Note: the PDK is modified. The flow below ran on IHP SG13G2 with a modified .lib file, in which the cells' delays, pin capacitances and power were randomly rescaled. The results are therefore not those of the original IHP SG13G2. The other PDK files (.lef, .gds, wire RC) are unchanged.

File: src/rtl/lorenz_param_loader.sv
// Lorenz solver parameter loader.
// Debounces a PIO parameter word (signed 7.20 fixed point), clamps it to a
// legal range and hands it to the solver only on an integration step boundary.
//
// Ports:
//   clk           system clock
//   reset_n       asynchronous active-low reset
//   pio_in        raw parameter word from the PIO out_port
//   step_boundary one-cycle pulse when a solver integration step completes
//   param_out     clamped parameter currently applied to the solver
//   param_load    one-cycle strobe: param_out changed this cycle
//   pending       a new word is settling or waiting for a step boundary
//   clamped       last loaded value was clamped
//   load_count    number of loads since reset, wraps modulo 2^16
module lorenz_param_loader #(
  parameter int unsigned      WIDTH         = 27,
  parameter int unsigned      SETTLE_CYCLES = 4,
  parameter logic [WIDTH-1:0] RESET_VALUE   = 27'h0A00000,
  parameter logic [WIDTH-1:0] MIN_VAL       = 27'h0000000,
  parameter logic [WIDTH-1:0] MAX_VAL       = 27'h3200000
) (
  input  logic             clk,
  input  logic             reset_n,
  input  logic [WIDTH-1:0] pio_in,
  input  logic             step_boundary,
  output logic [WIDTH-1:0] param_out,
  output logic             param_load,
  output logic             pending,
  output logic             clamped,
  output logic [15:0]      load_count
);

  localparam int unsigned    CNT_W    = 8;
  localparam logic [CNT_W-1:0] CNT_LAST = CNT_W'(SETTLE_CYCLES - 1);

  typedef enum logic [1:0] {
    IDLE      = 2'd0,
    SETTLE    = 2'd1,
    WAIT_STEP = 2'd2
  } state_t;

  state_t             state_q, state_d;
  logic [WIDTH-1:0]   accepted_q;
  logic [WIDTH-1:0]   cand_q, cand_d;
  logic [CNT_W-1:0]   cnt_q, cnt_d;
  logic               load_c;
  logic               below_c, above_c;
  logic [WIDTH-1:0]   clamp_val_c;

  // Word on the PIO differs from the candidate currently being tracked
  logic cand_diff_c;
  assign cand_diff_c = (pio_in != cand_q);

  // State register
  always_ff @(posedge clk or negedge reset_n) begin
    if (!reset_n) state_q <= IDLE;
    else          state_q <= state_d;
  end

  // Next-state logic; a PIO change in WAIT_STEP wins over a simultaneous step
  always_comb begin
    state_d = state_q;
    case (state_q)
      IDLE: begin
        if (pio_in != accepted_q) state_d = SETTLE;
      end
      SETTLE: begin
        if (!cand_diff_c && (cnt_q == CNT_LAST)) begin
          state_d = (cand_q == accepted_q) ? IDLE : WAIT_STEP;
        end
      end
      WAIT_STEP: begin
        if (cand_diff_c)        state_d = SETTLE;
        else if (step_boundary) state_d = IDLE;
      end
      default: state_d = IDLE;
    endcase
  end

  // Candidate tracking, settle counter and load decision
  always_comb begin
    cand_d = cand_q;
    cnt_d  = cnt_q;
    load_c = 1'b0;
    case (state_q)
      IDLE: begin
        if (pio_in != accepted_q) begin
          cand_d = pio_in;
          cnt_d  = '0;
        end
      end
      SETTLE: begin
        if (cand_diff_c) begin
          cand_d = pio_in;
          cnt_d  = '0;
        end else if (cnt_q == CNT_LAST) begin
          cnt_d = '0;
        end else begin
          cnt_d = cnt_q + CNT_W'(1);
        end
      end
      WAIT_STEP: begin
        if (cand_diff_c) begin
          cand_d = pio_in;
          cnt_d  = '0;
        end else if (step_boundary) begin
          load_c = 1'b1;
        end
      end
      default: begin
        cand_d = cand_q;
        cnt_d  = '0;
      end
    endcase
  end

  // Signed clamp of the settled candidate
  always_comb begin
    below_c     = ($signed(cand_q) < $signed(MIN_VAL));
    above_c     = ($signed(cand_q) > $signed(MAX_VAL));
    clamp_val_c = cand_q;
    if (below_c)      clamp_val_c = MIN_VAL;
    else if (above_c) clamp_val_c = MAX_VAL;
  end

  // Datapath and registered outputs
  always_ff @(posedge clk or negedge reset_n) begin
    if (!reset_n) begin
      accepted_q <= RESET_VALUE;
      cand_q     <= RESET_VALUE;
      cnt_q      <= '0;
      param_out  <= RESET_VALUE;
      param_load <= 1'b0;
      pending    <= 1'b0;
      clamped    <= 1'b0;
      load_count <= '0;
    end else begin
      cand_q     <= cand_d;
      cnt_q      <= cnt_d;
      param_load <= load_c;
      pending    <= (state_d != IDLE);
      if (load_c) begin
        accepted_q <= cand_q;
        param_out  <= clamp_val_c;
        clamped    <= below_c | above_c;
        load_count <= load_count + 16'd1;
      end
    end
  end

endmodule

File: config.mk
export PLATFORM = ihp-sg13g2
export DESIGN_NAME = lorenz_param_loader
export DESIGN_NICKNAME = d
export VERILOG_FILES = /design/src/rtl/lorenz_param_loader.sv
export SDC_FILE = /design/constraint.sdc
export NUM_CORES = 1
export LEC_CHECK = 0
export BUFFER_PORTS_ARGS = -buffer_cell sg13g2_buf_4
export CORE_MARGIN = 20
export CORE_UTILIZATION = 44
export DETAILED_ROUTE_END_ITERATION = 10
export GPL_TIMING_DRIVEN = 0
export LIB_FILES = /design/modified/sg13g2_stdcell_typ_1p20V_25C.lib
export PLACE_DENSITY = 0.67
export SYNTH_ARGS = -nofsm -noshare
export SYNTH_HDL_FRONTEND = slang
export SYNTH_SLANG_ARGS = --single-unit
export TNS_END_PERCENT = 100
File: constraint.sdc
create_clock -name clk -period 1.3 [get_ports clk]
set_input_delay 0.13 -clock clk [delete_from_list [all_inputs] [get_ports clk]]
set_output_delay 0.13 -clock clk [all_outputs]
set_load 0.05 [all_outputs]
File: ihp-sg13g2_excerpts/config.mk
# Excerpt of ihp-sg13g2/config.mk
# A value set with ?= is a default, which the design's own settings replace.
export DONT_USE_CELLS += \
sg13g2_lgcp_1 \
sg13g2_sighold \
sg13g2_slgcp_1 \
sg13g2_dfrbp_2
export IO_PLACER_V ?= Metal2
export IO_PLACER_H ?= Metal3
export MIN_ROUTING_LAYER    ?= Metal2
export MAX_ROUTING_LAYER    ?= Metal5
File: ihp-sg13g2_excerpts/tech.lef
# Excerpt of ihp-sg13g2/lef/sg13g2_tech.lef
LAYER Metal2
  TYPE ROUTING ;
  DIRECTION VERTICAL ;
  PITCH 0.48 ;
  WIDTH 0.20 ;
END Metal2
LAYER Metal3
  TYPE ROUTING ;
  DIRECTION HORIZONTAL ;
  PITCH 0.42 ;
  WIDTH 0.20 ;
END Metal3
LAYER Metal4
  TYPE ROUTING ;
  DIRECTION VERTICAL ;
  PITCH 0.48 ;
  WIDTH 0.20 ;
END Metal4
LAYER Metal5
  TYPE ROUTING ;
  DIRECTION HORIZONTAL ;
  PITCH 0.42 ;
  WIDTH 0.20 ;
END Metal5
# Excerpt of ihp-sg13g2/lef/sg13g2_stdcell.lef
SITE CoreSite
  CLASS CORE ;
  SIZE 0.48 BY 3.78 ;
END CoreSite
File: ihp-sg13g2_excerpts/setRC.tcl
# Excerpt of ihp-sg13g2/setRC.tcl
# kohm/um and pF/um, for estimates until the routed wires are extracted.
set_layer_rc -layer Metal2 -resistance 2.53519E-03 -capacitance 1.69121E-04
set_layer_rc -layer Metal3 -resistance 1.54329E-03 -capacitance 1.82832E-04
set_layer_rc -layer Metal4 -resistance 6.31424E-04 -capacitance 1.66454E-04
set_layer_rc -layer Metal5 -resistance 6.84051E-04 -capacitance 8.57431E-05
set_wire_rc -signal -resistance 2.07259E-03 -capacitance 1.73072E-04
set_wire_rc -clock -resistance 2.48603E-03 -capacitance 1.44812E-04
File: ihp-sg13g2_excerpts/modified/cells.lib
/* modified .lib (not the original values) */
/* An excerpt, not the whole library; the values are the modified ones that the flow read. It holds,
   for a selection of cell families, the type with the most total area after synthesis of run 1.
   Some cells of the worst setup path after synthesis of run 1 are included. Some of that path's
   arcs have their delay table, with only the index points near the path's slews and loads. Of an
   arc's conditions, only those that set its delay on the path are kept. Further tables are
   examples, with their first few index points only. Everything else is left out. */
/* /design/modified/sg13g2_stdcell_typ_1p20V_25C.lib (modified) */
library (sg13g2_stdcell_typ_1p20V_25C) {
  delay_model : table_lookup;
  capacitive_load_unit (1,pf);
  leakage_power_unit : "1pW";
  time_unit : "1ns";
  voltage_unit : "1V";
  nom_voltage : 1.2;
  power_lut_template (POWER_7x7ds1) {
    variable_1 : input_transition_time;
    variable_2 : total_output_net_capacitance;
  }
  lu_table_template (TIMING_DELAY_7x7ds1) {
    variable_1 : input_net_transition;
    variable_2 : total_output_net_capacitance;
  }
  power_lut_template (passive_POWER_7x1ds1) {
    variable_1 : input_transition_time;
  }
  cell (sg13g2_a22oi_1) {
    area : 10.8486;
    cell_leakage_power : 118.035;
    pin (Y) {
      direction : "output";
      function : "!((A1*A2)+(B1*B2))";
      timing () {
        related_pin : "A1";
        timing_sense : negative_unate;
        timing_type : combinational;
        cell_rise (TIMING_DELAY_7x7ds1) {
          index_1 ("0.0186, 0.0966");
          index_2 ("0.001, 0.0234");
          values ( \
            "0.0670534, 0.230082", \
            "0.101715, 0.271381" \
          );
        }
      }
    }
    pin (A1) {
      direction : "input";
      capacitance : 0.00245185;
      rise_capacitance : 0.00243365;
      fall_capacitance : 0.00247005;
    }
    pin (A2) {
      direction : "input";
      capacitance : 0.0024456;
      rise_capacitance : 0.00248618;
      fall_capacitance : 0.00240502;
    }
    pin (B1) {
      direction : "input";
      capacitance : 0.00239992;
      rise_capacitance : 0.00250829;
      fall_capacitance : 0.00229155;
    }
    pin (B2) {
      direction : "input";
      capacitance : 0.00238216;
      rise_capacitance : 0.00243224;
      fall_capacitance : 0.00233208;
    }
  }
  cell (sg13g2_and2_1) {
    area : 9.072;
    cell_leakage_power : 63.3006;
    pin (X) {
      direction : "output";
      function : "(A*B)";
      timing () {
        related_pin : "B";
        timing_sense : positive_unate;
        timing_type : combinational;
        cell_rise (TIMING_DELAY_7x7ds1) {
          index_1 ("0.0186, 0.0966, 0.174");
          index_2 ("0.001, 0.0234, 0.039");
          values ( \
            "0.0744076, 0.146692, 0.192462", \
            "0.106871, 0.179985, 0.225813", \
            "0.129003, 0.203375, 0.249263" \
          );
        }
      }
    }
    pin (A) {
      direction : "input";
      capacitance : 0.0022883;
      rise_capacitance : 0.00228993;
      fall_capacitance : 0.00228667;
    }
    pin (B) {
      direction : "input";
      capacitance : 0.00228251;
      rise_capacitance : 0.00233055;
      fall_capacitance : 0.00223447;
    }
  }
  cell (sg13g2_buf_1) {
    area : 7.2576;
    pin (X) {
      direction : "output";
      function : "A";
      timing () {
        related_pin : "A";
        timing_sense : positive_unate;
        timing_type : combinational;
        cell_rise (TIMING_DELAY_7x7ds1) {
          index_1 ("0.0186, 0.0966");
          index_2 ("0.001, 0.0234, 0.039");
          values ( \
            "0.0367787, 0.0853331, 0.117579", \
            "0.061401, 0.110429, 0.142727" \
          );
        }
      }
    }
    pin (A) {
      direction : "input";
      capacitance : 0.00230866;
      rise_capacitance : 0.00233858;
      fall_capacitance : 0.00227873;
    }
  }
  cell (sg13g2_buf_4) {
    area : 14.5152;
    cell_leakage_power : 232.774;
    pin (X) {
      direction : "output";
      function : "A";
    }
    pin (A) {
      direction : "input";
      capacitance : 0.00377619;
      rise_capacitance : 0.00393638;
      fall_capacitance : 0.00361601;
    }
  }
  cell (sg13g2_dfrbpq_1) {
    area : 48.9888;
    cell_leakage_power : 265.468;
    pin (Q) {
      direction : "output";
      function : "IQ";
      timing () {
        related_pin : "CLK";
        timing_sense : non_unate;
        timing_type : rising_edge;
        cell_rise (TIMING_DELAY_7x7ds1) {
          index_1 ("0.0186, 0.0966");
          index_2 ("0.039, 0.0648");
          values ( \
            "0.312549, 0.397356", \
            "0.357698, 0.442082" \
          );
        }
      }
    }
    pin (CLK) {
      direction : "input";
      capacitance : 0.00229883;
      rise_capacitance : 0.00246456;
      fall_capacitance : 0.00210549;
      internal_power () {
        rise_power (passive_POWER_7x1ds1) {
          index_1 ("0.0186, 0.0966");
          values ( \
            "0.00784323, 0.00756895" \
          );
        }
      }
    }
    pin (D) {
      direction : "input";
      capacitance : 0.00117828;
      rise_capacitance : 0.00116991;
      fall_capacitance : 0.00118667;
    }
    pin (RESET_B) {
      direction : "input";
      capacitance : 0.00422193;
      rise_capacitance : 0.00423017;
      fall_capacitance : 0.00421506;
    }
    ff (IQ,IQN) {
      clear : "RESET_B'";
      clocked_on : "CLK";
      next_state : "D";
    }
  }
  cell (sg13g2_inv_1) {
    area : 5.4432;
    cell_leakage_power : 52.9227;
    pin (Y) {
      direction : "output";
      function : "!(A)";
      timing () {
        related_pin : "A";
        timing_sense : negative_unate;
        timing_type : combinational;
        cell_rise (TIMING_DELAY_7x7ds1) {
          index_1 ("0.0186, 0.0966");
          index_2 ("0.001, 0.0234");
          values ( \
            "0.0257059, 0.106121", \
            "0.0497917, 0.159224" \
          );
        }
      }
    }
    pin (A) {
      direction : "input";
      capacitance : 0.00266673;
      rise_capacitance : 0.00271486;
      fall_capacitance : 0.00261861;
    }
  }
  cell (sg13g2_mux2_1) {
    area : 18.144;
    cell_leakage_power : 133.023;
    pin (X) {
      direction : "output";
      function : "(!S*A0)+(S*A1)";
      timing () {
        related_pin : "A0";
        timing_sense : positive_unate;
        timing_type : combinational;
        cell_rise (TIMING_DELAY_7x7ds1) {
          index_1 ("0.0186, 0.0966");
          index_2 ("0.001, 0.0234, 0.039");
          values ( \
            "0.093315, 0.176728, 0.229158", \
            "0.135262, 0.219067, 0.271612" \
          );
        }
      }
      internal_power () {
        related_pin : "S";
        rise_power (POWER_7x7ds1) {
          index_1 ("0.0186, 0.0966");
          index_2 ("0.001, 0.0234, 0.039");
          values ( \
            "0.00889523, 0.00926822, 0.00929517", \
            "0.00880572, 0.0091598, 0.00921703" \
          );
        }
      }
    }
    pin (A0) {
      direction : "input";
      capacitance : 0.00208541;
      rise_capacitance : 0.00211726;
      fall_capacitance : 0.00205356;
    }
    pin (A1) {
      direction : "input";
      capacitance : 0.00216346;
      rise_capacitance : 0.00219518;
      fall_capacitance : 0.00213174;
    }
    pin (S) {
      direction : "input";
      capacitance : 0.00378773;
      rise_capacitance : 0.00382244;
      fall_capacitance : 0.00375302;
    }
  }
  cell (sg13g2_nand3_1) {
    area : 9.072;
    cell_leakage_power : 54.0546;
    pin (Y) {
      direction : "output";
      function : "!(A*B*C)";
    }
    pin (A) {
      direction : "input";
      capacitance : 0.00198704;
      rise_capacitance : 0.00201186;
      fall_capacitance : 0.00196222;
    }
    pin (B) {
      direction : "input";
      capacitance : 0.00207655;
      rise_capacitance : 0.00214929;
      fall_capacitance : 0.00200381;
    }
    pin (C) {
      direction : "input";
      capacitance : 0.00205563;
      rise_capacitance : 0.00213917;
      fall_capacitance : 0.00197208;
    }
  }
  cell (sg13g2_nand4_1) {
    area : 10.8864;
    pin (Y) {
      direction : "output";
      function : "!(A*B*C*D)";
      timing () {
        related_pin : "D";
        timing_sense : negative_unate;
        timing_type : combinational;
        cell_fall (TIMING_DELAY_7x7ds1) {
          index_1 ("0.0186, 0.0966");
          index_2 ("0.001, 0.0234, 0.039");
          values ( \
            "0.100377, 0.315677, 0.463961", \
            "0.131641, 0.350882, 0.499603" \
          );
        }
      }
    }
    pin (A) {
      direction : "input";
      capacitance : 0.00198101;
      rise_capacitance : 0.0020027;
      fall_capacitance : 0.00195931;
    }
    pin (B) {
      direction : "input";
      capacitance : 0.00207713;
      rise_capacitance : 0.00214382;
      fall_capacitance : 0.00201045;
    }
    pin (C) {
      direction : "input";
      capacitance : 0.00209006;
      rise_capacitance : 0.00216551;
      fall_capacitance : 0.00201461;
    }
    pin (D) {
      direction : "input";
      capacitance : 0.00206954;
      rise_capacitance : 0.00215368;
      fall_capacitance : 0.00198542;
    }
  }
  cell (sg13g2_nor3_1) {
    area : 9.072;
    pin (Y) {
      direction : "output";
      function : "!(A+B+C)";
      timing () {
        related_pin : "C";
        timing_sense : negative_unate;
        timing_type : combinational;
        cell_rise (TIMING_DELAY_7x7ds1) {
          index_1 ("0.0186, 0.0966, 0.174");
          index_2 ("0.001, 0.0234, 0.039");
          values ( \
            "0.038479, 0.179132, 0.274762", \
            "0.0559496, 0.199724, 0.295729", \
            "0.0674784, 0.220953, 0.316739" \
          );
        }
      }
    }
    pin (A) {
      direction : "input";
      capacitance : 0.00258944;
      rise_capacitance : 0.00255431;
      fall_capacitance : 0.00262457;
    }
    pin (B) {
      direction : "input";
      capacitance : 0.00259914;
      rise_capacitance : 0.00259088;
      fall_capacitance : 0.00260742;
    }
    pin (C) {
      direction : "input";
      capacitance : 0.00249293;
      rise_capacitance : 0.00255951;
      fall_capacitance : 0.00242635;
    }
  }
  cell (sg13g2_nor4_1) {
    area : 10.8864;
    cell_leakage_power : 43.8952;
    pin (Y) {
      direction : "output";
      function : "!(A+B+C+D)";
    }
    pin (A) {
      direction : "input";
      capacitance : 0.0025686;
      rise_capacitance : 0.00253906;
      fall_capacitance : 0.00259814;
    }
    pin (B) {
      direction : "input";
      capacitance : 0.00258258;
      rise_capacitance : 0.00257473;
      fall_capacitance : 0.00259042;
    }
    pin (C) {
      direction : "input";
      capacitance : 0.0025562;
      rise_capacitance : 0.00256811;
      fall_capacitance : 0.00254429;
    }
    pin (D) {
      direction : "input";
      capacitance : 0.00243603;
      rise_capacitance : 0.00251504;
      fall_capacitance : 0.00235703;
    }
  }
  cell (sg13g2_o21ai_1) {
    area : 9.072;
    cell_leakage_power : 82.316;
    pin (Y) {
      direction : "output";
      function : "!((A1+A2)*B1)";
      timing () {
        related_pin : "A1";
        timing_sense : negative_unate;
        timing_type : combinational;
        cell_rise (TIMING_DELAY_7x7ds1) {
          index_1 ("0.0186, 0.0966, 0.174");
          index_2 ("0.001, 0.0234");
          values ( \
            "0.0581521, 0.194555", \
            "0.082953, 0.222748", \
            "0.0990791, 0.246876" \
          );
        }
      }
    }
    pin (A1) {
      direction : "input";
      capacitance : 0.00259609;
      rise_capacitance : 0.00266742;
      fall_capacitance : 0.00252477;
    }
    pin (A2) {
      direction : "input";
      capacitance : 0.00257226;
      rise_capacitance : 0.00271621;
      fall_capacitance : 0.00242832;
    }
    pin (B1) {
      direction : "input";
      capacitance : 0.00247142;
      rise_capacitance : 0.00254071;
      fall_capacitance : 0.00240212;
    }
  }
  cell (sg13g2_or4_1) {
    area : 14.5152;
    cell_leakage_power : 68.26;
    pin (X) {
      direction : "output";
      function : "(A+B+C+D)";
      timing () {
        related_pin : "A";
        timing_sense : positive_unate;
        timing_type : combinational;
        cell_rise (TIMING_DELAY_7x7ds1) {
          index_1 ("0.0186, 0.0966");
          index_2 ("0.001, 0.0234");
          values ( \
            "0.0898415, 0.182464", \
            "0.147138, 0.239557" \
          );
        }
      }
    }
    pin (A) {
      direction : "input";
      capacitance : 0.00199264;
      rise_capacitance : 0.00200279;
      fall_capacitance : 0.0019825;
    }
    pin (B) {
      direction : "input";
      capacitance : 0.00192281;
      rise_capacitance : 0.00194983;
      fall_capacitance : 0.00189579;
    }
    pin (C) {
      direction : "input";
      capacitance : 0.00189758;
      rise_capacitance : 0.00193683;
      fall_capacitance : 0.00185833;
    }
    pin (D) {
      direction : "input";
      capacitance : 0.00183436;
      rise_capacitance : 0.00191466;
      fall_capacitance : 0.00175407;
    }
  }
  cell (sg13g2_tielo) {
    area : 7.2576;
    cell_leakage_power : 35.2873;
    pin (L_LO) {
      direction : "output";
      function : "0";
    }
  }
  cell (sg13g2_xnor2_1) {
    area : 14.5152;
    cell_leakage_power : 112.965;
    pin (Y) {
      direction : "output";
      function : "!(A^B)";
      timing () {
        related_pin : "B";
        timing_sense : positive_unate;
        timing_type : combinational;
        when : "A";
        cell_fall (TIMING_DELAY_7x7ds1) {
          index_1 ("0.0966, 0.174, 0.3294");
          index_2 ("0.001, 0.0234");
          values ( \
            "0.128908, 0.24505", \
            "0.154688, 0.272264", \
            "0.191648, 0.312497" \
          );
        }
      }
      internal_power () {
        related_pin : "B";
        rise_power (POWER_7x7ds1) {
          index_1 ("0.0186, 0.0966, 0.174");
          index_2 ("0.001, 0.0234, 0.039");
          values ( \
            "0.00803421, 0.00800082, 0.00781854", \
            "0.00769364, 0.00785287, 0.00781418", \
            "0.00769928, 0.00786695, 0.00781141" \
          );
        }
      }
    }
    pin (A) {
      direction : "input";
      capacitance : 0.00421634;
      rise_capacitance : 0.00424124;
      fall_capacitance : 0.00419145;
    }
    pin (B) {
      direction : "input";
      capacitance : 0.00381623;
      rise_capacitance : 0.00383221;
      fall_capacitance : 0.00380026;
    }
  }
}
# results with the modified .lib
* Word level (Yosys, flattened, before mapping)
Cells that the tools add are included. W data, S select, Z words.
Operators by class: $add $sub $neg 2, $mul 0, divide/modulo/power cells 0, order comparisons 2, equality and inequality tests 9, shift-type cells 0, multiplexer cells 19, bitwise logic cells 1, reductions and logical operators 8
Operators with widths (number):
- $mux W27 | 4
- $ne A27 B27 Y1 | 2
- $pmux W27 S2 | 1
- $mux W8 | 4
- $eq A27 B27 Y1 | 1
- $gt A27 B27 Y1 const B | 1
- $lt A27 B1 Y1 const B | 1
- $pmux W8 S3 | 1
- $add A16 B1 Y16 const B | 1
- $mux W2 | 5
- $add A8 B1 Y8 const B | 1
- $eq A8 B2 Y1 const B | 1
- $pmux W2 S3 | 1
- $ne A2 B2 Y1 const B | 2
- $reduce_bool A2 Y1 | 2
- $mux W1 | 3
- $reduce_and A3 Y1 | 1
- $eq A2 B1 Y1 const B | 1
- $eq A2 B2 Y1 const B | 1
- $logic_not A2 Y1 | 1
- $ne A2 B1 Y1 const B | 1
- $reduce_and A2 Y1 | 1
- $reduce_or A2 Y1 | 1
- $logic_and A1 B1 Y1 | 1
- other kinds (2) | 2
Storage, ports and cells: bits in registers 110, latch bits 0, bits in writable memories 0, ROM bits 0, bits of input ports 30, output and inout bits 46, word-level logic and storage cells 50, memories kept 0

* Depth between registers and ports, before layout
Gate-level depths: netlist of run 1.
word-level depth 6, depth in mapped cells 11, mapped depth without buffers 7

* Worst setup path after synthesis of run 1
Ideal clock, no wire load.
path type register to register, start point register load_count[1], end point register load_count[15], library setup time 0.159 ns, arrival 1.258 ns, required time 1.141 ns, slack -0.117 ns, cell stages (with the launch flop) 8, path buffers 1, period minus slack after synthesis 1.417 ns, cells stage by stage dfrbpq_1 and4_1 and2_1 buf_1 nand2_1 nor3_1 nand4_1 xnor2_1
On the way: cells in the longest elaborated chain, start to end 1
RTL lines:
- from (decl) | line 30 | output logic [15:0] load_count
- from (signal assigned) | line 146 | load_count <= load_count + 16'd1;
- $add A16 B1 Y16 | line 146
No other way between the ends. A chain may end at the register's enable or synchronous reset.

* Final worst setup path of run 1
start point register cand_q[14], end point register load_count[14]
On the way: cells in the longest elaborated chain, start to end 3
RTL lines:
- from (decl) | line 44 | logic [WIDTH-1:0] cand_q, cand_d;
- from (signal assigned) | line 138 | cand_q <= cand_d;
- $ne A27 B27 Y1 | line 52 | assign cand_diff_c = (pio_in != cand_q);
- $mux W1 | line 103 | if (cand_diff_c) begin
- $mux W1 | line 85 | case (state_q)
No other way between the ends.

* Use of the excerpt's cells after synthesis of run 1
Cells by type:
- dfrbpq_1 | number 109, total area 5339.8 µm²
- xnor2_1 | number 81, total area 1175.7 µm²
- mux2_1 | number 54, total area 979.8 µm²
- o21ai_1 | number 36, total area 326.6 µm²
- nand3_1 | number 31, total area 281.2 µm²
- nand4_1 | number 25, total area 272.2 µm²
- inv_1 | number 28, total area 152.4 µm²
- nor4_1 | number 9, total area 98.0 µm²
- buf_4 | number 6, total area 87.1 µm²
- and2_1 | number 9, total area 81.6 µm²
- a22oi_1 | number 7, total area 75.9 µm²
- buf_1 | number 8, total area 58.1 µm²
- nor3_1 | number 5, total area 45.4 µm²
- or4_1 | number 2, total area 29.0 µm²
- tielo | number 1, total area 7.3 µm²
- other types (18) | number 87, total area 994.3 µm²
- all cells | number 498, total area 10004.3 µm²

* Slew, load and delay along the worst setup path after synthesis of run 1
Ideal clock, no wire load.
Launch: path type register to register, launch clock arrival 0.0000 ns
Arc by arc:
- dfrbpq_1 | timing arc CLK -> Q, transitions rise -> rise, input slew 0.0000 ns, fanout 5, load 0.0610 pF, arc delay 0.3742 ns, arrival at the output 0.3742 ns
- and4_1 | timing arc D -> X, transitions rise -> rise, input slew 0.2996 ns, fanout 2, load 0.0045 pF, arc delay 0.2384 ns, arrival at the output 0.6126 ns
- and2_1 | timing arc B -> X, transitions rise -> rise, input slew 0.0536 ns, fanout 1, load 0.0023 pF, arc delay 0.0933 ns, arrival at the output 0.7060 ns
- buf_1 | timing arc A -> X, transitions rise -> rise, input slew 0.0352 ns, fanout 6, load 0.0129 pF, arc delay 0.0679 ns, arrival at the output 0.7738 ns
- nand2_1 | timing arc B -> Y, transitions rise -> fall, input slew 0.0462 ns, fanout 3, load 0.0073 pF, arc delay 0.0861 ns, arrival at the output 0.8600 ns
- nor3_1 | timing arc C -> Y, transitions fall -> rise, input slew 0.1159 ns, fanout 3, load 0.0064 pF, arc delay 0.0943 ns, arrival at the output 0.9542 ns
- nand4_1 | timing arc D -> Y, transitions rise -> fall, input slew 0.0919 ns, fanout 1, load 0.0038 pF, arc delay 0.1572 ns, arrival at the output 1.1114 ns
- xnor2_1 | timing arc B -> Y, transitions fall -> fall, input slew 0.1460 ns, fanout 1, load 0.0012 pF, arc delay 0.1463 ns, arrival at the output 1.2577 ns
At the end point: arrival 1.2577 ns, required time 1.1409 ns, slack -0.1168 ns

# results with the modified .lib
==> results of run 1 <==
[flip-flops by register name, summed over array words and instances, names as in the netlist]
name,count
load_count,16
state_q,2
cnt_q,8
param_load,1
pending,1
param_out,26
clamped,1
cand_q,27
accepted_q,27
[placed cells by master (no fill, tap or decap), types with 2 or more instances in the layout]
| cell | instances |
|---|---|
| buf_4 | 75 |
| nor4_1 | 6 |
| nor2_1 | 4 |
| buf_16 | 35 |
| nand2_1 | 19 |
| nand2b_1 | 8 |
| nor4_2 | 5 |
| inv_1 | 28 |
| and4_1 | 2 |
| buf_8 | 19 |
| buf_1 | 59 |
| nor2b_1 | 6 |
| nor3_2 | 3 |
| nand3_1 | 31 |
| nand2_2 | 3 |
| nand4_1 | 25 |
| xnor2_1 | 81 |
| buf_2 | 10 |
| mux2_1 | 54 |
| a21oi_2 | 4 |
| dfrbpq_1 | 78 |
| nor3_1 | 3 |
| or4_1 | 2 |
| xor2_1 | 22 |
| and2_1 | 9 |
| o21ai_1 | 36 |
| dfrbpq_2 | 31 |
| a22oi_1 | 7 |
[where the power goes]
part / internal [mW] / total [mW] / switching [mW]
clock network: 1.82 / 2.78 / 0.954
logic: 0.140 / 0.285 / 0.145
registers: 3.18 / 3.22 / 0.0443
total: 5.14 / 6.28 / 1.14
[kinds of logic after synthesis]
group / after synthesis / share of synthesized area
simple gates: 130 / 0.125
flops: 109 / 0.534
xor+xnor: 103 / 0.149
mux: 54 / 0.0979
buf+inv: 52 / 0.0462
compound gates: 49 / 0.0466
other cells: 1 / 0.000725
[area by class of cell]
| type | count | area [um^2] | area share |
|---|---|---|---|
| multi-input cells | 336 | 4270 | 0.317 |
| tie cells | 1 | 7.26 | 0.000538 |
| inverters | 29 | 171 | 0.0126 |
| repair buffers | 145 | 2310 | 0.171 |
| plain buffers | 21 | 477 | 0.0354 |
| clock buffers | 32 | 858 | 0.0636 |
| flip-flops and latches | 109 | 5400 | 0.400 |
[metrics by stage]
| stage | hold slack (ns) | setup TNS [ns] | instance area, um^2 | total power [mW] | util |
|---|---|---|---|---|---|
| finish | 0.101 | -27.18 | 13500 | 6.28 | 0.609 |
| global route | 0.0975 | -33.93 | 13500 | 6.47 | 0.609 |
| CTS | 0.102 | -28.95 | 13200 | 6.30 | 0.598 |
| detailed placement | 0.314 | -50.93 | 11400 | 3.49 | 0.513 |
| global placement | 0.311 | -29.07 | 11100 | 3.47 | 0.501 |
| floorplan | 0.244 | -0.562 | 10000 | 3.33 | - |
[worst min-delay path, stage by stage]
cell and delay, ns:
buf_4 0.05, nor2b_1 0.03, a21oi_2 0.04, nor2_1 0.02
[routing by layer]
metal	up-vias	wire, um	global-route usage
Metal5	-	37	0
Metal4	2	702	0.00136
Metal3	108	9480	0.127
Metal2	1988	11500	0.208
Metal1	2144	-	-
[synth_stat cells (all sizes together)]
| library cell | n |
|---|---|
| a21oi | 5 |
| and3 | 1 |
| xor2 | 22 |
| nor3 | 6 |
| a22oi | 7 |
| tielo | 1 |
| nor4 | 11 |
| a21o | 1 |
| nand2 | 22 |
| mux2 | 54 |
| buf | 23 |
| and4 | 2 |
| o21ai | 36 |
| or4 | 2 |
| nand3 | 31 |
| xnor2 | 81 |
| nand4 | 25 |
| nor2b | 6 |
| nor2 | 5 |
| nand3b | 1 |
| inv | 29 |
| or2 | 1 |
| dfrbpq | 109 |
| nand2b | 8 |
| and2 | 9 |
[what timing repair did]
item                                    in CTS  in global routing
gates resized for setup                     93                 39
cloned                                       0                  0
hold endpoints to repair                     0                  0
endpoints found under the setup margin     109                109
hold buffers                                 0                  0
pin swaps                                    8                 33
setup buffers                               20                 15
[worst min-delay path by stage]
stage | depth (start not counted) | to | slack (ns)
CTS | 4 | state_q[1] | 0.10
finish | 4 | state_q[1] | 0.10
global placement | 2 | param_out[21] | 0.31
floorplan | 0 | accepted_q[0] | 0.24
detailed placement | 2 | param_out[21] | 0.31
global route | 2 | cand_q[0] | 0.1
==> metrics.txt, run 1 <==
Crit path depth=11; Setup CP Type=flop to flop; total grt overflow=0; Clock Pin Slew Worst Setup and Hold Paths=0.02 ns; DIE AREA=36,400 um^2; Clock Sinks=109; slowest stage delay, CP=0.26 ns; Top Family by Delay on Critical Path=simple AND/OR/NAND/NOR gates; crit path cell chain=xnor2_1 -> nand4_1 -> nor4_2 -> nand3_1 -> buf_4 -> inv_8 -> buf_1 -> buf_8 -> buf_16 -> nand3_1 -> xnor2_1; via count=4,242; Clock Skew=0.0126 ns; Via density=6.30; final worst slack=-0.339 ns; TritonRoute pass-1 iters=4; layout cell share with drive strength beyond 1=0.278; Die W=191 um; clock latency on the worst-skew pair=0.22 ns; Max VDD drop=15.2 mV; result of the run=finished, violations left; initial antenna violation count=0; Total Routing Usage GR=0.0816; largest net degree at the start of global routing=17; Final Hold Viols=0; Core Area=22,100 um^2; Yosys top cell area share=0.534; Post-Syn Instances=498; Rows=39; FF-to-FF Start=cand_q[14]; CP startpoint=cand_q[14]; non-filler instance count after layout=673; CP required=1.36 ns; Area Growth Syn to Fin=34.8%; vias in the first global route=4,443; syn_nets=528; CP startpoint kind=flop; RSZ-0062 raised after global routing=yes; nets@finish=690; Ports=76; Reg2Reg Capture Point=load_count[14]; Worst-Margin Slew=0.279 ns; Setup-failing EPs final=107; Max Slew Vio Count=0; DPL Wire Length=16.1 mm; Synth area leader=dfrbpq_1; pwr/cell area=466 nW/um^2; FILL cells=1,070; max cap viols=0; Worst EP arrival=1.70 ns; Synth area leaders=dfrbpq_1 (53%), xnor2_1 (12%), mux2_1 (9.8%); Cell Count Post-Placement=609; Post-Route WL=21.7 mm; Yosys reg bits=109; Clock Path Buffers=2; f_max=0.610 GHz; Setup WS pre-CTS=-0.747 ns; Crit Path Max Fanout=8; Post-Syn Area=10,000 um^2; synth unique cells=33; DRC viols=0; HP Start=step_boundary; r2r setup slk=-0.34 ns; H-tree Lvls=4; Synthesis Warnings=1; Antenna Cells=0; Initial Utilization=0.452; CTS tree=built; Max-Slew Margin vs Limit=0.889; Iter 0 DRT Violations=216; TAP cells=0; clock root buffer=buf_8; Port-buffer cells=74; min cycle time layout=1.64 ns; violated checks=fanout limit, setup timing; capture point of the worst path=load_count[14]; fin crit share=1.26; Avg WL per Cell=32.3 um; die height=191 um; CP endpoint kind=flop; Final ANT Viol Nets=0; CP max stage cell=dfrbpq_2; CTS Buf Count=17; sequential-to-total area share from yosys stat=0.534; syn_area_per_cell=20.1 um^2; max-fanout violation count=1; R2R depth=11; first-pass GRT wire length=32.7 mm; Worst Path Buf+Inv=5; Lkg Pwr=409 nW; hold crit path type=input pin to flop; routability congestion estimate from global placement=0.515
(Power assumes the default switching activity.)
==> run 2, diff against run 1 <==
BUFFER_PORTS_ARGS = -buffer_cell sg13g2_buf_2   (was -buffer_cell sg13g2_buf_4)
CORE_UTILIZATION = 52   (was 44)
PLACE_DENSITY = 0.78   (was 0.67)
RECOVER_POWER = 50   (was default)
# results with the modified .lib
==> metrics.txt, run 2 (synthesis results as in run 1) <==
Antenna Cells=0 (unchanged); DPL Wire Length=15.6 mm (was 16.1 mm); max cap viols=0 (unchanged); pwr/cell area=405 nW/um^2 (was 466 nW/um^2); Worst-Margin Slew=0.258 ns (was 0.279 ns); TritonRoute pass-1 iters=4 (unchanged); CTS tree=built (unchanged); CP max stage cell=nand4_1 (was dfrbpq_2); vias in the first global route=4,670 (was 4,443); sequential share of power=0.606 (was 0.513); Pint=4.28 mW (was 5.14 mW); Sw Ratio=0.190 (was 0.182); TAP cells=0 (unchanged); Setup WS pre-CTS=-0.747 ns (about the same); crit path cell chain=xnor2_1 -> nand4_1 -> nor4_2 -> nand3_1 -> buf_4 -> inv_8 -> buf_8 -> buf_16 -> buf_16 -> buf_1 -> nand3_1 -> xnor2_1 (was xnor2_1 -> nand4_1 -> nor4_2 -> nand3_1 -> buf_4 -> inv_8 -> buf_1 -> buf_8 -> buf_16 -> nand3_1 -> xnor2_1); Clock Pin Slew Worst Setup and Hold Paths=0.03 ns (was 0.02 ns); Clock Sinks=109 (unchanged); f_max=0.574 GHz (was 0.610 GHz); CP startpoint=cand_q[5] (was cand_q[14]); slowest stage delay, CP=0.28 ns (was 0.26 ns); Avg WL per Cell=34.3 um (was 32.3 um); DRC viols=0 (unchanged); Iter 0 DRT Violations=368 (was 216); HP Start=step_boundary (unchanged); Final Hold Viols=0 (unchanged); Area Growth Syn to Fin=30.8% (was 34.8%); Ports=76 (unchanged); hold_buf cts=0 (unchanged); Via density=6.60 (was 6.30); Sw Pwr=1.01 mW (was 1.14 mW); H-tree Lvls=4 (unchanged); Worst EP arrival=1.84 ns (was 1.70 ns); routability congestion estimate from global placement=0.502 (was 0.515); Rows=35 (was 39); violated checks=fanout limit, setup timing (unchanged); clock latency on the worst-skew pair=0.25 ns (was 0.22 ns); largest net degree at the start of global routing=17 (unchanged); commonest non-fill, non-tap cells in the layout=buf_2 (85), xnor2_1 (81), dfrbpq_1 (74) (was xnor2_1 (81), dfrbpq_1 (78), buf_4 (75)); Max Slew Vio Count=0 (unchanged); Setup-failing EPs final=109 (was 107); clock root buffer=buf_4 (was buf_8); Post-Route WL=23.8 mm (was 21.7 mm); initial antenna violation count=0 (unchanged); Port-buffer cells=74 (unchanged); Worst Path Buf+Inv=6 (was 5); CP startpoint kind=flop (unchanged); CP required=1.40 ns (was 1.36 ns); die height=179 um (was 191 um); Setup CP Type=flop to flop (unchanged); Max-Slew Margin vs Limit=0.897 (was 0.889); via count=4,576 (was 4,242); hold crit path type=input pin to flop (unchanged); Initial Utilization=0.547 (was 0.452); Core Area=18,300 um^2 (was 22,100 um^2); Final ANT Viol Nets=0 (unchanged); Top Family by Delay on Critical Path=simple AND/OR/NAND/NOR gates (unchanged); Clock Path Buffers=2 (unchanged); Total Routing Usage GR=0.100 (was 0.0816); Crit Path Max Fanout=5 (was 8); Clock Skew=0.0111 ns (was 0.0126 ns); max-fanout violation count=1 (unchanged); Lkg Pwr=282 nW (was 409 nW); clock power share=0.337 (was 0.442); total grt overflow=0 (unchanged); fin crit share=1.34 (was 1.26); Max VDD drop=10.8 mV (was 15.2 mV); FF-to-FF Start=cand_q[5] (was cand_q[14]); most common cell after layout, fill and taps aside=buf_2 (was xnor2_1); CP endpoint kind=flop (unchanged); final worst slack=-0.442 ns (was -0.339 ns); combinational share of power=0.057 (was 0.045); first-pass GRT wire length=34.9 mm (was 32.7 mm); layout cell share with drive strength beyond 1=0.291 (was 0.278); Util after Layout=0.715 (was 0.609); top flop regs=accepted_q (27), cand_q (27), param_out (26) (unchanged); CTS Buf Count=17 (unchanged); Die W=179 um (was 191 um); DIE AREA=31,900 um^2 (was 36,400 um^2); RSZ-0062 raised after global routing=yes (unchanged); min cycle time layout=1.74 ns (was 1.64 ns); result of the run=finished, violations left (unchanged); nets@finish=710 (was 690)
run 2: cell count changes in the layout (fill, tap and decap cells not counted), moves of 4 or more:
cell | previous run | this run
buf_16 | 35 | 23
dfrbpq_2 | 31 | 35
nor4_2 | 5 | 9
buf_8 | 19 | 33
buf_4 | 75 | 6
buf_2 | 10 | 85
nor4_1 | 6 | 2
dfrbpq_1 | 78 | 74
buf_1 | 59 | 71
run 2: stage by stage:
step                total power [mW]  hold slack [ns]  TNS, ns  std cells  cell area (um^2)
floorplan                       3.33            0.244   -0.562        498             10000
global placement                3.45            0.308   -27.88        572             10700
detailed placement              3.47            0.311   -51.38        608             11000
CTS                             5.25           0.0589   -21.70        682             12800
global route                    5.45           0.0616   -40.05        693             13100
finish                          5.29           0.0902   -34.16        693             13100
run 2: worst min-delay path: cells and delay by family:
kind | cells | cell delay (ns)
simple gates | 2 | 0.06
compound gates | 1 | 0.05
buf+inv | 1 | 0.05
run 2: repair_timing:
action	4_1_cts	5_1_grt
gates resized for setup	121	21
pin swaps	38	25
endpoints found under the setup margin	107	109
setup buffers	47	11
run 2: worst paths after layout:
check / end / slack, ns / depth (start not counted)
setup / recovery: load_count[5] / -0.44 / 12
hold / removal: state_q[1] / 0.09 / 4
setup reg to reg: load_count[5] / -0.44 / 12
hold reg to reg: param_out[23] / 0.32 / 2
max in group asynchronous: cand_q[8] / 0.49 / 5
min in group asynchronous: load_count[10] / 0.23 / 2
run 2: area by class of cell:
| class | instances | area (um^2) |
|---|---|---|
| fillers | 703 | 5210 |
| plain buffers | 23 | 566 |
| inverters | 29 | 171 |
| repair buffers | 163 | 2130 |
| multi-input cells | 336 | 4310 |
| flip-flops and latches | 109 | 5400 |
| tie cells | 1 | 7.26 |
| clock buffers | 32 | 501 |
run 2: layer usage:
metal / share of wire / global-route usage / routed length, um
Metal2: 0.55 / 0.269 / 13000
Metal3: 0.39 / 0.142 / 9280
Metal4: 0.062 / 0.00442 / 1470
Metal5: 0.00084 / 0 / 20
run 2: power by group through the flow:
stage | Sequential (mW) | Clock [mW] | Combinational (mW)
after floorplan | 3.21 | 0 | 0.116
after global placement | 3.23 | 0 | 0.224
after detailed placement | 3.23 | 0 | 0.244
after CTS | 3.21 | 1.76 | 0.276
after global routing | 3.21 | 1.91 | 0.322
final | 3.21 | 1.78 | 0.301
==> run 3, diff against run 2 <==
CORE_ASPECT_RATIO = 1.25   (was default)
CORE_UTILIZATION = 53   (was 52)
CTS_BUF_LIST = sg13g2_buf_4   (was default)
PLACE_DENSITY = 0.79   (was 0.78)
# results with the modified .lib
==> metrics.txt, run 3 (synthesis results as in run 1) <==
Cell Count Post-Placement=610 (was 608); fin crit share=1.27 (was 1.34); Lkg Pwr=266 nW (was 282 nW); HP Start=step_boundary (unchanged); non-filler instance count after layout=696 (was 693); CTS Buf Count=17 (unchanged); violated checks=fanout limit, setup timing (unchanged); result of the run=finished, violations left (unchanged); Worst EP arrival=1.73 ns (was 1.84 ns); global routing usage on Metal4=0.000439 (was 0.00442); routability congestion estimate from global placement=0.507 (was 0.502); vias in the first global route=4,449 (was 4,670); max cap viols=0 (unchanged); largest net degree at the start of global routing=17 (unchanged); worst hold slack=0.110 ns (was 0.0902 ns); Clock Path Buffers=2 (unchanged); clock root buffer=buf_4 (unchanged); clock latency on the worst-skew pair=0.22 ns (was 0.25 ns); top flop regs=accepted_q (27), cand_q (27), param_out (26) (unchanged); Crit Path Max Fanout=8 (was 5); Max Slew Vio Count=0 (unchanged); Clock Pin Slew Worst Setup and Hold Paths=0.04 ns (was 0.03 ns); layout cell share with drive strength beyond 1=0.293 (was 0.291); Initial Utilization=0.554 (was 0.547); R2R depth=12 (unchanged); CP startpoint kind=flop (unchanged); Rows=39 (was 35); die height=194 um (was 179 um); Area Growth Syn to Fin=29.1% (was 30.8%); TAP cells=0 (unchanged); Final Hold Viols=0 (unchanged); Final ANT Viol Nets=0 (unchanged); initial antenna violation count=0 (unchanged); CP endpoint kind=flop (unchanged); max-fanout violation count=1 (unchanged); DPL Wire Length=15.4 mm (was 15.6 mm); FF-to-FF Start=cand_q[26] (was cand_q[5]); first-pass GRT wire length=32.5 mm (was 34.9 mm); Total Routing Usage GR=0.0942 (was 0.100); Port-buffer cells=74 (unchanged); Min-Delay Endpoint=state_q[1] (unchanged); pwr/cell area=362 nW/um^2 (was 405 nW/um^2); H-tree Lvls=4 (unchanged); Metal3 Resource Use GR=0.131 (was 0.142); CP required=1.37 ns (was 1.40 ns); busiest grt layer=Metal2 (unchanged); DIE AREA=31,500 um^2 (was 31,900 um^2); multi-input logic area=4320 um^2 (was 4310 um^2); final worst slack=-0.357 ns (was -0.442 ns); total power draw=4.67 mW (was 5.29 mW); Core Area=18,000 um^2 (was 18,300 um^2); hold_buf cts=0 (unchanged); Max VDD drop=6.10 mV (was 10.8 mV); Avg WL per Cell=32.2 um (was 34.3 um); FILL cells=755 (was 703); Post-Route WL=22.4 mm (was 23.8 mm); nets@finish=713 (was 710); Iter 0 DRT Violations=202 (was 368); Worst-Margin Slew=0.244 ns (was 0.258 ns); register area=5410 um^2 (was 5400 um^2); Ports=76 (unchanged); hold crit path type=input pin to flop (unchanged); f_max=0.604 GHz (was 0.574 GHz); commonest non-fill, non-tap cells in the layout=xnor2_1 (81), buf_2 (81), dfrbpq_1 (73) (was buf_2 (85), xnor2_1 (81), dfrbpq_1 (74)); Setup CP Type=flop to flop (unchanged); RSZ-0062 raised after global routing=yes (unchanged); Reg2Reg Capture Point=accepted_q[2] (was load_count[5]); GRT Metal2 Usage=0.261 (was 0.269); Via density=6.36 (was 6.60); min cycle time layout=1.66 ns (was 1.74 ns); Hold Path Depth=4 (unchanged); Antenna Cells=0 (unchanged); Clock Sinks=109 (unchanged); total grt overflow=0 (unchanged); via count=4,429 (was 4,576); Max-Slew Margin vs Limit=0.903 (was 0.897); Setup-failing EPs final=108 (was 109); TritonRoute pass-1 iters=4 (unchanged); DRC viols=0 (unchanged); CTS tree=built (unchanged); Clock Skew=0.0125 ns (was 0.0111 ns); Die W=163 um (was 179 um); r2r setup slk=-0.36 ns (was -0.44 ns)
==> run 3: cell count changes in the layout (fill, tap and decap cells not counted), sizes merged <==
cell  previous run  this run
inv             29        44
buf            218       206
==> run 3: how the worst max path moves through the flow <==
stage	from	to	depth (start not counted)
3_5_place_dp	cand_q[0]	param_out[19]	13
2_1_floorplan	cand_q[26]	load_count[15]	10
5_1_grt	cand_q[26]	accepted_q[2]	12
4_1_cts	cand_q[26]	load_count[15]	11
3_3_place_gp	cand_q[20]	param_out[12]	6
6_report	cand_q[26]	accepted_q[2]	12
==> run 3: layout make-up <==
cell class	count	area share
inverter	29	0.0132
clock buffer	17	0.0191
sequential	109	0.419
multi-input combinational	336	0.334
clock inverter	15	0.00632
timing repair buffer	168	0.166
tie	1	0.000562
buffer	21	0.0419
==> run 3: through the flow <==
step / setup WS (ns) / util / setup TNS, ns / cell area (um^2)
floorplan: -0.0472 / - / -0.562 / 10000
global placement: -0.333 / 0.593 / -27.15 / 10700
detailed placement: -0.706 / 0.608 / -50.69 / 11000
CTS: -0.285 / 0.697 / -22.62 / 12600
global route: -0.402 / 0.716 / -32.85 / 12900
finish: -0.357 / 0.716 / -28.09 / 12900
==> run 3: timing repair <==
| action | in CTS | in global routing |
|---|---|---|
| pin swaps | 25 | 31 |
| endpoints found under the setup margin | 108 | 109 |
| hold endpoints to repair | 0 | 0 |
| gates resized for setup | 124 | 32 |
| setup buffers | 36 | 24 |
==> run 3: critical path, cell delays in order, from the launching register on <==
cell,delay [ns]
dfrbpq_2,0.23
xnor2_1,0.16
nand4_1,0.25
nor4_2,0.15
nand3_1,0.15
buf_4,0.09
inv_8,0.04
buf_16,0.05
buf_16,0.04
buf_8,0.06
buf_16,0.05
buf_16,0.05
mux2_1,0.19
==> run 3: layer usage <==
metal | routed length [um] | part of all wire | vias to the layer above
Metal1 | - | - | 2184
Metal2 | 12400 | 0.55 | 2103
Metal3 | 8970 | 0.40 | 142
Metal5 | 0 | 0 | -
Metal4 | 1070 | 0.048 | 0
==> run 3: report_power, final <==
part | internal [mW] | total, mW | switching [mW]
combinational | 0.138 | 0.295 | 0.157
sequential | 3.16 | 3.20 | 0.0371
clock | 0.469 | 1.17 | 0.704
